**config.mk**
```make
export PLATFORM = asap7
export DESIGN_NAME = fcmp_pipe
export DESIGN_NICKNAME = d
export VERILOG_FILES = /design/src/rtl/fcmp_pkg.sv /design/src/rtl/fcmp_key.sv /design/src/rtl/fcmp_pipe.sv
export SDC_FILE = /design/constraint.sdc
export NUM_CORES = 1
export LEC_CHECK = 0
export BUFFER_PORTS_ARGS = -buffer_cell BUFx4_ASAP7_75t_R
export CORE_ASPECT_RATIO = 1.1
export CORE_MARGIN = 1.5
export CORE_UTILIZATION = 60
export CORNER = WC
export CTS_CLUSTER_SIZE = 25
export DETAILED_ROUTE_END_ITERATION = 10
export GPL_ROUTABILITY_DRIVEN = 0
export PLACE_DENSITY_LB_ADDON = 0.12
export REMOVE_ABC_BUFFERS = 1
export SYNTH_ARGS = -nofsm -noshare
export SYNTH_HDL_FRONTEND = slang
export SYNTH_SLANG_ARGS = --single-unit
```
**constraint.sdc**
```tcl
# times in ps, capacitances in fF
create_clock -name clk -period 990 [get_ports clk]
set_input_delay 49.5 -clock clk [delete_from_list [all_inputs] [get_ports clk]]
set_output_delay 49.5 -clock clk [all_outputs]
set_load 0.5 [all_outputs]
```
**src/rtl/fcmp_pkg.sv**
```systemverilog
// Shared definitions for the pipelined float compare: op codes, key constants, stage payloads.
// The FCMP_NAN_EN macro, when defined, adds NaN detection and the invalid flag (see fcmp_key).
package fcmp_pkg;

    localparam logic [1:0]  FCMP_FEQ = 2'b00;
    localparam logic [1:0]  FCMP_FLT = 2'b01;
    localparam logic [1:0]  FCMP_FLE = 2'b10;
    localparam logic [31:0] KEY_ZERO = 32'h8000_0000;

    // Stage-1 payload: ordered keys plus NaN summary of both operands.
    typedef struct packed {
        logic [1:0]  op;
        logic [31:0] k1;
        logic [31:0] k2;
        logic        nan_any;
        logic        snan_any;
    } s1_t;

    // Stage-2 payload: the compare outcome.
    typedef struct packed {
        logic res;
        logic invalid;
    } s2_t;

    function automatic s2_t fcmp_eval(input s1_t s);
        s2_t r;
        r.res     = 1'b0;
        r.invalid = 1'b0;
        case (s.op)
            FCMP_FEQ: begin
                r.res     = (s.k1 == s.k2);
                r.invalid = s.snan_any;
            end
            FCMP_FLT: begin
                r.res     = (s.k1 < s.k2);
                r.invalid = s.nan_any;
            end
            FCMP_FLE: begin
                r.res     = (s.k1 <= s.k2);
                r.invalid = s.nan_any;
            end
            default: ;
        endcase
        // An unordered operand makes every relation false.
        if (s.nan_any) begin
            r.res = 1'b0;
        end
        return r;
    endfunction

endpackage

```
**src/rtl/fcmp_key.sv**
```systemverilog
// Combinational IEEE-754 single -> ordered unsigned key, with NaN/sNaN flags.
// Flags are only generated when FCMP_NAN_EN is defined; otherwise they are tied low.
module fcmp_key
    import fcmp_pkg::*;
(
    input  logic [31:0] x,
    output logic [31:0] key,
    output logic        nan,
    output logic        snan
);

    logic [30:0] mag;
    assign mag = x[30:0];

    // Positive values sit above negatives; negative magnitudes are inverted so order flips.
    always_comb begin
        key = KEY_ZERO;
        if (mag != 31'd0) begin
            if (!x[31]) begin
                key = {1'b1, mag};
            end else begin
                key = {1'b0, ~mag};
            end
        end
    end

`ifdef FCMP_NAN_EN
    assign nan  = (x[30:23] == 8'hFF) && (x[22:0] != 23'd0);
    assign snan = nan && !x[22];
`else
    assign nan  = 1'b0;
    assign snan = 1'b0;
`endif

endmodule

```
**src/rtl/fcmp_pipe.sv**
```systemverilog
// Two-stage pipelined FEQ/FLT/FLE unit with valid/ready on both sides and full backpressure.
// Optional NaN handling is enabled by defining FCMP_NAN_EN (effective inside fcmp_key).
module fcmp_pipe
    import fcmp_pkg::*;
#(
    parameter int TAG_W = 5
) (
    input  logic             clk,
    input  logic             rst,
    input  logic             in_valid,
    output logic             in_ready,
    input  logic [1:0]       in_op,
    input  logic [31:0]      in_x1,
    input  logic [31:0]      in_x2,
    input  logic [TAG_W-1:0] in_tag,
    output logic             out_valid,
    input  logic             out_ready,
    output logic [31:0]      out_y,
    output logic [TAG_W-1:0] out_tag,
    output logic             out_invalid
);

    logic [31:0] x_arr    [2];
    logic [31:0] key_arr  [2];
    logic        nan_arr  [2];
    logic        snan_arr [2];

    assign x_arr[0] = in_x1;
    assign x_arr[1] = in_x2;

    genvar gi;
    generate
        for (gi = 0; gi < 2; gi++) begin : g_key
            fcmp_key u_key (
                .x    (x_arr[gi]),
                .key  (key_arr[gi]),
                .nan  (nan_arr[gi]),
                .snan (snan_arr[gi])
            );
        end
    endgenerate

    logic             s1_valid_reg;
    s1_t              s1_reg;
    s1_t              s1_next;
    logic [TAG_W-1:0] s1_tag_reg;

    logic             s2_valid_reg;
    s2_t              s2_next;
    logic [31:0]      out_y_reg;
    logic [TAG_W-1:0] out_tag_reg;
    logic             out_invalid_reg;

    logic s1_load;
    logic s2_load;

    // No skid buffer: input readiness looks straight through both stages to out_ready.
    assign s2_load  = !s2_valid_reg || out_ready;
    assign s1_load  = !s1_valid_reg || s2_load;
    assign in_ready = s1_load;

    always_comb begin
        s1_next.op       = in_op;
        s1_next.k1       = key_arr[0];
        s1_next.k2       = key_arr[1];
        s1_next.nan_any  = nan_arr[0] || nan_arr[1];
        s1_next.snan_any = snan_arr[0] || snan_arr[1];
    end

    assign s2_next = fcmp_eval(s1_reg);

    always_ff @(posedge clk or posedge rst) begin
        if (rst) begin
            s1_valid_reg <= 1'b0;
        end else if (s1_load) begin
            s1_valid_reg <= in_valid;
        end
    end

    // Stage-1 payload is qualified by s1_valid_reg, so it needs no reset.
    always_ff @(posedge clk) begin
        if (s1_load && in_valid) begin
            s1_reg     <= s1_next;
            s1_tag_reg <= in_tag;
        end
    end

    always_ff @(posedge clk or posedge rst) begin
        if (rst) begin
            s2_valid_reg    <= 1'b0;
            out_y_reg       <= 32'd0;
            out_tag_reg     <= '0;
            out_invalid_reg <= 1'b0;
        end else if (s2_load) begin
            s2_valid_reg <= s1_valid_reg;
            if (s1_valid_reg) begin
                out_y_reg       <= {31'd0, s2_next.res};
                out_tag_reg     <= s1_tag_reg;
                out_invalid_reg <= s2_next.invalid;
            end
        end
    end

    assign out_valid   = s2_valid_reg;
    assign out_y       = out_y_reg;
    assign out_tag     = out_tag_reg;
    assign out_invalid = out_invalid_reg;

endmodule

```
After elaboration in Yosys (flattened, before gate mapping)
Cells that the tools add are included.
{ "word_totals": {"register_bits": 80, "input_bits": 75, "out_inout_bits": 40, "elab_cells": 28} }
{ "classes": {"magnitude_cmp": 2, "n_eq_ne": 3, "muxes": 3, "bitwise": 2, "n_reduce_logical": 9} }
{ "ops": {"columns": ["operator", "count"], "rows": [
  ["$mux W32", 2],
  ["$not A31 Y31", 2],
  ["$reduce_bool A31 Y1", 2],
  ["$eq A32 B32 Y1", 1],
  ["$le A32 B32 Y1", 1],
  ["$lt A32 B32 Y1", 1],
  ["$pmux W2 S3", 1],
  ["$eq A2 B1 Y1 const B", 1],
  ["$eq A2 B2 Y1 const B", 1],
  ["$logic_not A1 Y1", 2],
  ["$logic_not A2 Y1", 1],
  ["$logic_or A1 B1 Y1", 2],
  ["$reduce_and A2 Y1", 1],
  ["$logic_and A1 B1 Y1", 1]
]} }

Logic depth before layout (Yosys ltp)
Gate-level depths: netlist of run 1.
{ "depth": {"depth_word": 4, "ltp_mapped": 8, "depth_no_buf": 7} }

By module
Synthesis of run 1 repeated with hierarchy kept, for this count alone.
{ "hier_totals": {"hier_cells": 616, "hier_area_um2": 81.240} }
{ "modules_own_cells": {"columns": ["module", "n_inst", "cells_per_inst", "area_per_inst_um2", "seq_area_each_um2"], "rows": [
  ["fcmp_pipe", 1, 452, 57.678, 24.699],
  ["fcmp_key", 2, 82, 11.781, 0.000]
]} }

Worst setup path before layout of run 1
OpenSTA, ideal clock, no wires.
{ "synth_timing": {"path_type": "register -> register", "startpoint": "reg s1_reg[30] (netlist name)", "endpoint": "reg out_y_reg[0], in the netlist out_y[0]", "setup_ps": 35.4, "arrival_time_ps": 436.3, "required_ps": 954.6, "path_slack_ps": 518.4, "stages_incl_launch_ff": 8, "path_buffers": 0, "synth_period_minus_slack_ps": 471.6, "cell_sequence": "DFFHQNx1 -> XOR2x1 -> OR4x1 -> OR5x1 -> NOR3x1 -> AND4x2 -> AND3x1 -> AO221x2"} }
{ "synth_via": {"elab_chain_cells": 2, "word_cells_on_any_way": 4, "classes_between": "2 x order compare; 1 x eq/ne; 1 x mux"} }
{ "synth_rtl": {"columns": ["element", "line_no", "text"], "rows": [
  ["start: declaration", "fcmp_pipe.sv:44", "s1_t s1_reg;"],
  ["start signal: assignment", "fcmp_pipe.sv:83", "s1_reg <= s1_next;"],
  ["$le A32 B32 Y1, or another cell as far along", "fcmp_pkg.sv:39", "r.res = (s.k1 <= s.k2);"],
  ["$pmux W2 S3 *", "fcmp_pkg.sv:29", "case (s.op)"],
  ["end signal: assignment", "fcmp_pipe.sv:97", "out_y_reg <= {31'd0, s2_next.res};"],
  ["end: declaration", "fcmp_pipe.sv:50", "logic [31:0] out_y_reg;"]
]} }
Mark *: on every way between the ends. The rest lies on a longest branch, timed or not.
A chain may end at the register's enable or synchronous reset.

Final worst setup path of run 1
{ "layout_timing": {"startpoint": "reg s2_valid_reg, in the netlist out_valid", "endpoint": "reg s1_reg[19] (netlist name)"} }
{ "layout_via": {"elab_chain_cells": 4} }
{ "layout_rtl": {"columns": ["element", "line_no", "text"], "rows": [
  ["start: declaration", "fcmp_pipe.sv:48", "logic s2_valid_reg;"],
  ["start signal: assignment", "fcmp_pipe.sv:95", "s2_valid_reg <= s1_valid_reg;"],
  ["$logic_not A1 Y1", "fcmp_pipe.sv:58", "assign s2_load = !s2_valid_reg || out_ready;"],
  ["$logic_or A1 B1 Y1", "fcmp_pipe.sv:58", null],
  ["$logic_or A1 B1 Y1", "fcmp_pipe.sv:59", "assign s1_load = !s1_valid_reg || s2_load;"],
  ["$logic_and A1 B1 Y1", "fcmp_pipe.sv:82", "if (s1_load && in_valid) begin"]
]} }
No other way between the ends.

==> results.md, run 1 <==
* Synth cell types at 38
* Cells after DPL at slightly above 600
* DRT antenna net count at 0
* Net Sw Frac at 0.284
* Largest register FFs at 66
* Initial Util at 0.613
* Vias in the first global route at approximately 4200
* Clk sinks at 79
* Clk slew on worst S/H paths at about 36 ps
* Largest net degree at the start of global routing at 43
* Combinational Power Share at 0.331
* 1st-iter DRT viols at 60
* DPL Wire Length at roughly 980 um
* Drt drc at 0
* CP bufs+invs at 1
* Critical Path Sink Type: register
* P_sw at between 0.06 and 0.07 mW
* Setup TNS at 0 ps
* Hold Vio Cnt, Final at 0
* Vias/cell at approximately 6.8
* RSZ-0062 raised after global routing: false
* Share of cells above drive strength 1 at 0.470
* Max Cap Viol at 0
* Num rows at 40
* PostCTS Resize Cnt at 0
* Outcome: complete, no violations
* Die area at about 180 um2
* First-pass GRT wire length at slightly below 2 mm
* Cell Pwr Density at 2910 mW/mm2
* Sequential power share at 0.463
* Area delta synth->final at 16.4%
* Final hold slack at about 6 ps
* Global route total overflow at 0
* Final Non-Filler Cells at ~630
* Crit-path slowest cell: DFFASRHQNx1
* FMAX at roughly 1900 MHz
* Final Max Slew Viols at 0
* Synth top area share at 0.315
* Die Ht at 14.0 um
* CP Class: register to register
* CTS tree: done
* Tmin final at 531 ps
* Critical path data arrival time at about 620 ps
* Peak supply drop at 1200 uV
* Worst path cell trace: OR3x1, AND2x2, NAND2x2, INVx3, AO22x1
* First-pass DRT Iterations at 4
* Synth warnings at 1
* IO Pins at between 100 and 150
* Wire length per cell at ~2 um
* Hold Path Class: input port to register
* Final WL at 1.29 mm
* Top cells by area, synth: DFFHQNx1, XOR2x2, XNOR2x2, AO22x2, BUFx2
* Syn Area/Cell at between 0.1 and 0.15 um2
* Total core area at approximately 110 um2
* CTS Buf Count at 9
* Port Buffer Count at 82
* Critical path startpoint category: register
* M3 wire length at slightly above 600 um
* Register area share after synthesis at 0.361
* Max Clock Skew at roughly 5.8 ps
* CTS Buffer Depth at 2
* Routed vias at approximately 4300
* Worst Tran Pin Value at about 230 ps
* GRT Util Overall at 0.0855
* Clk Latency, worst-skew pair at approximately 91 ps
* Power Internal at about 0.16 mW
* N_diodes at 0
* Die Wd at between 10 and 15 um
* Leak at just under 800 nW
* H-tree depth at 3
* Required @ worst endpoint at between 1000 and 1500 ps
* Area of the mapped netlist at 65.8 um2
* M4 WL at 124 um
* Largest stage delay on the critical path at ~120 ps
* Synthesized instance count at around 460
* Worst slew margin at 0.270
* Clock power frac at 0.206
* Yosys reg bits at 79
* Root buf cell: BUFx4
* Final Cycle Share at 0.537
* Setup violations, final at 0
* Crit path max-delay family: simple AND/OR/NAND/NOR gates
* Total power at 0.223 mW
* Total Nets Final at a little over 600
* CP Max Fanout at 17
* M2 WL at between 400 and 500 um
* Post-synth top area cell: DFFHQNx1
* Top layer in use: M5
==> area by class of cell <==
type / count / area (um2)
Clock buffer: 16 / 1.65
Fill cell: 539 / 30.7
Inverter: 54 / 2.42
Multi-Input combinational cell: 267 / 35.4
Sequential cell: 79 / 23.7
Tap cell: 80 / 2.33
Tie cell: 40 / 1.75
Timing Repair Buffer: 95 / 9.32
==> per-layer routing <==
layer	vias up	GRT usage
M1	1663	-
M2	2268	0.173
M3	271	0.176
M4	76	0.0273
M5	0	0.0407
M6	0	0
M7	-	0
==> path summary, 6_finish.rpt <==
kind / startpoint / to / slack (ps) / depth (start not counted)
worst max-delay path: out_valid / s1_reg[19] / 459 / 5
worst min-delay path: in_x1[23] / s1_reg[57] / 6 / 3
worst max register to register: out_valid / s1_reg[19] / 459 / 5
worst min register to register: s1_reg[11] / s1_reg[11] / 81 / 1
max in group asynchronous: rst / out_tag[0] / 945 / 3
min in group asynchronous: rst / out_tag[1] / 13 / 3
==> cells by family (layout without fill, tap and decap cells) <==
family	after synthesis	after routing	share of synthesized area
other	2	40	0.00133
XOR/XNOR	87	87	0.212
adder cells (fa/ha/maj)	9	9	0.0179
buffers and inverters	108	165	0.100
AND/OR/NAND/NOR	69	69	0.103
AO/OA/AOI/OAI	102	102	0.204
flip-flops	79	79	0.361
==> synthesized netlist by cell type <==
master and number:
AND3x1 1, AND4x2 1, OR2x2 1, AO221x1 1, NAND2x2 2, AO22x1 14
NOR2x1 8, AO21x1 10, BUFx3 2, AO221x2 1, AND4x1 3, DFFHQNx1 71
XOR2x1 1, AND2x2 6, BUFx6f 3, TIELOx1 1, AND5x1 2, AO32x1 1
OR5x1 8, AOI22x1 8, OAI21x1 4, NOR3x1 1, TIEHIx1 1, XOR2x2 47
DFFASRHQNx1 8, MAJx2 9, OA211x2 4, OR3x1 3, AO22x2 28, OAI22x1 22
OR4x1 14, OA21x2 8, INVx3 2, XNOR2x2 39, INVx1 52, BUFx2 49
AOI21x1 1, NAND2x1 19
==> timing repair <==
item                                   4_1_cts  5_1_grt
endpoints found under the hold margin       17        0
hold buffers                                11        0
setup buffers                                0        0
==> power groups by stage <==
stage               Sequential [mW]  Combinational, mW  Clock, mW
detailed placement            0.106             0.0727          0
CTS                           0.103             0.0736     0.0461
floorplan                     0.104             0.0565          0
global placement              0.105             0.0718          0
global route                  0.104             0.0771     0.0483
finish                        0.103             0.0737     0.0459
==> worst reg2reg max path, delay by kind of cell, from the launching register on <==
family | cells | stage delay, ps
AO/OA/AOI/OAI | 1 | 60
AND/OR/NAND/NOR | 3 | 279
flip-flops | 1 | 116
buffers and inverters | 1 | 73
==> stage by stage <==
step | util | instance area [um2] | setup WS [ps]
floorplan | - | 63.3 | 442
detailed placement | 0.691 | 74.2 | 465
finish | 0.714 | 76.6 | 459
CTS | 0.714 | 76.6 | 463
global placement | 0.691 | 74.2 | 471
global route | 0.714 | 76.6 | 444
==> layout by cell type, fill, tap and decap left out, types with 2 or more instances in the layout <==
| master | count |
|---|---|
| AND2x2 | 6 |
| AND4x1 | 3 |
| AND5x1 | 2 |
| AO21x1 | 10 |
| AO22x1 | 14 |
| AO22x2 | 28 |
| AOI22x1 | 8 |
| BUFx2 | 17 |
| BUFx4 | 91 |
| BUFx4f | 2 |
| DFFASRHQNx1 | 8 |
| DFFHQNx1 | 71 |
| INVx1 | 52 |
| INVx3 | 2 |
| MAJx2 | 9 |
| NAND2x1 | 19 |
| NAND2x2 | 2 |
| NOR2x1 | 8 |
| OA211x2 | 4 |
| OA21x2 | 8 |
| OAI21x1 | 4 |
| OAI22x1 | 22 |
| OR3x1 | 3 |
| OR4x1 | 14 |
| OR5x1 | 8 |
| TIEHIx1 | 8 |
| TIELOx1 | 32 |
| XNOR2x2 | 39 |
| XOR2x2 | 47 |
Power figures use the tool's default switching activity.
==> inputs of run 2 (changes only) <==
Settings changed: CORE_UTILIZATION 60 to 56.
Clock period 990 ps to 540 ps, I/O delays scaled along.
==> run 2 against run 1 <==
Maximum frequency grew 7.2%. Worst setup slack got worse by 410 ps. Clock-buffer cell count shrank 2. Non-clock buffer count is 29 higher. Clock skew increased by 0.27 ps.
==> results.md, run 2 (synthesis results as in run 1) <==
* Outcome: complete, no violations
* Die area at 192 um2 (+5.5%)
* RSZ-0062 raised after global routing: false
* First-pass GRT wire length at 2.06 mm (+4.1%)
* Vias/cell at 6.52 (-3.8%)
* Setup violations, final at 0 (unchanged)
* Commonest non-fill, non-tap cell in the layout: BUFx4
* CTS Buffer Depth at 2 (unchanged)
* Peak supply drop at 2390 uV (+100%)
* Power Internal at 0.290 mW (+83%)
* Final Max Slew Viols at 0 (unchanged)
* Worst Tran Pin Value at 166 ps (-67.5 ps)
* Total core area at 114 um2 (+6.4%)
* Net Sw Frac at 0.283 (-0.00141)
* GRT Util Overall at 0.0827 (-0.00289)
* Critical path startpoint category: register
* Die Wd at 13.3 um (+2.7%)
* Routed vias at 4303 (+0.58%)
* Clock power frac at 0.197 (-0.009)
* Hold Vio Cnt, Final at 0 (unchanged)
* Wire length per cell at 1.99 um (-2.2%)
* Placed Area at 74.4 um2 (+0.31%)
* Post-Layout Inst Area at 78.7 um2 (+2.7%)
* CTS tree: done
* Worst slew margin at 0.481 (+0.211)
* Setup WS pre-CTS at 50.2 ps (-415 ps)
* Combinational Power Share at 0.338 (+0.007)
* M2 WL at 508 um (+12%)
* Final hold slack at 5.06 ps (-1.05 ps)
* M3 wire length at 630 um (+1.3%)
* DRT antenna net count at 0 (unchanged)
* CP Class: register to register
* Clk Latency, worst-skew pair at 92 ps (about the same)
* Clk sinks at 79 (unchanged)
* N_diodes at 0 (unchanged)
* Cell Pwr Density at 5160 mW/mm2 (+77%)
* Share of cells above drive strength 1 at 0.495 (+0.0248)
* Final Cycle Share at 0.917 (+0.381)
* Initial Util at 0.577 (-0.0369)
* H-tree depth at 3 (unchanged)
* Required @ worst endpoint at 603 ps (-474 ps)
* FMAX at 2020 MHz (+7.2%)
* Vias in the first global route at 4204 (+0.55%)
* Final WL at 1.32 mm (+2.3%)
* Leak at 801 nW (+3.4%)
* First-pass DRT Iterations at 3 (-1)
* Port Buffer Count at 82 (unchanged)
* P_sw at 0.115 mW (+81%)
* Hold Path Class: input port to register
* Critical path data arrival time at 558 ps (-59 ps)
* Die Ht at 14.4 um (+2.8%)
* Area delta synth->final at 19.5%
* Commonest cells after routing, fill and taps aside: BUFx4, DFFHQNx1, INVx1
* M4 WL at 102 um (-18%)
* 1st-iter DRT viols at 96 (+60%)
* Global route total overflow at 0 (unchanged)
* Final setup margin at 44.7 ps (-414 ps)
* Drt drc at 0 (unchanged)
* Total Nets Final at 650 (+4.7%)
* CTS Buf Count at 9 (unchanged)
* Clk slew on worst S/H paths at 34 ps (about the same)
* Total power at 0.406 mW (+82%)
* # Post-CTS Setup Buffers at 0 (unchanged)
* Critical Path Sink Type: register
* Num rows at 41 (+2.5%)
* Root buf cell: BUFx4
* Sequential power share at 0.465 (+0.002)
* Largest net degree at the start of global routing at 43 (unchanged)
* IO Pins at 115 (unchanged)
* Largest register FFs at 66 (unchanged)
* Tmin final at 495 ps (-35.8 ps)
* DPL Wire Length at 981 um (-0.12%)
* Max Clock Skew at 6.02 ps (+0.266 ps)
* PostCTS Resize Cnt at 0 (unchanged)
* Max Cap Viol at 0 (unchanged)
* CP Max Fanout at 3 (-14)
[run 2: power groups by stage]
| stage | clock [mW] | sequential, mW | combinational (mW) |
|---|---|---|---|
| after floorplan | 0 | 0.191 | 0.103 |
| after global placement | 0 | 0.193 | 0.132 |
| after detailed placement | 0 | 0.193 | 0.133 |
| after CTS | 0.0804 | 0.189 | 0.137 |
| after global routing | 0.0844 | 0.190 | 0.144 |
| final | 0.0800 | 0.189 | 0.137 |
[run 2: path summary, 6_finish.rpt]
| path | startpoint | cells after the start | slack [ps] | end |
|---|---|---|---|---|
| min in group asynchronous | rst | 4 | 20 | out_tag[1] |
| max in group asynchronous | rst | 4 | 488 | out_valid |
| worst max-delay path | s1_reg[30] | 7 | 45 | out_y[0] |
| worst min-delay path | in_tag[3] | 3 | 5 | s1_tag_reg[3] |
| worst max register to register | s1_reg[30] | 7 | 45 | out_y[0] |
| worst min register to register | s1_reg[11] | 1 | 83 | s1_reg[11] |
[run 2: through the flow]
stage	setup TNS, ps	utilization	std cells
global route	0	0.689	660
detailed placement	0	0.652	608
global placement	0	0.652	608
floorplan	-129	-	440
CTS	0	0.688	658
finish	0	0.689	660
[run 2: layout make-up]
cell class	count	area, um2
clock buffer	14	1.50
fill	567	35.5
inverter	54	2.42
multi-input combinational	267	35.4
sequential	79	23.7
tap	82	2.39
tie	40	1.75
timing repair buffer	124	11.5
[run 2: routing by layer]
layer | vias to the layer above | share of wire | GRT usage
M6 | 0 | 0 | 0
M2 | 2292 | 0.39 | 0.178
M7 | - | 0 | 0
M3 | 227 | 0.48 | 0.165
M1 | 1719 | - | -
M5 | 0 | 0.056 | 0.0345
M4 | 65 | 0.078 | 0.0266
[run 2: worst max-delay path: stages (launching register included)]
cell and delay, ps:
DFFHQNx1 105, XOR2x1 47, OR4x1 65, OR5x1 74
NOR3x1 33, AND4x2 62, AND3x1 38, AO221x2 41
[run 2: what timing repair did]
| action | 4_1_cts | 5_1_grt |
|---|---|---|
| setup endpoints to repair | 0 | 0 |
| hold endpoints to repair | 39 | 2 |
| hold buffers | 36 | 2 |
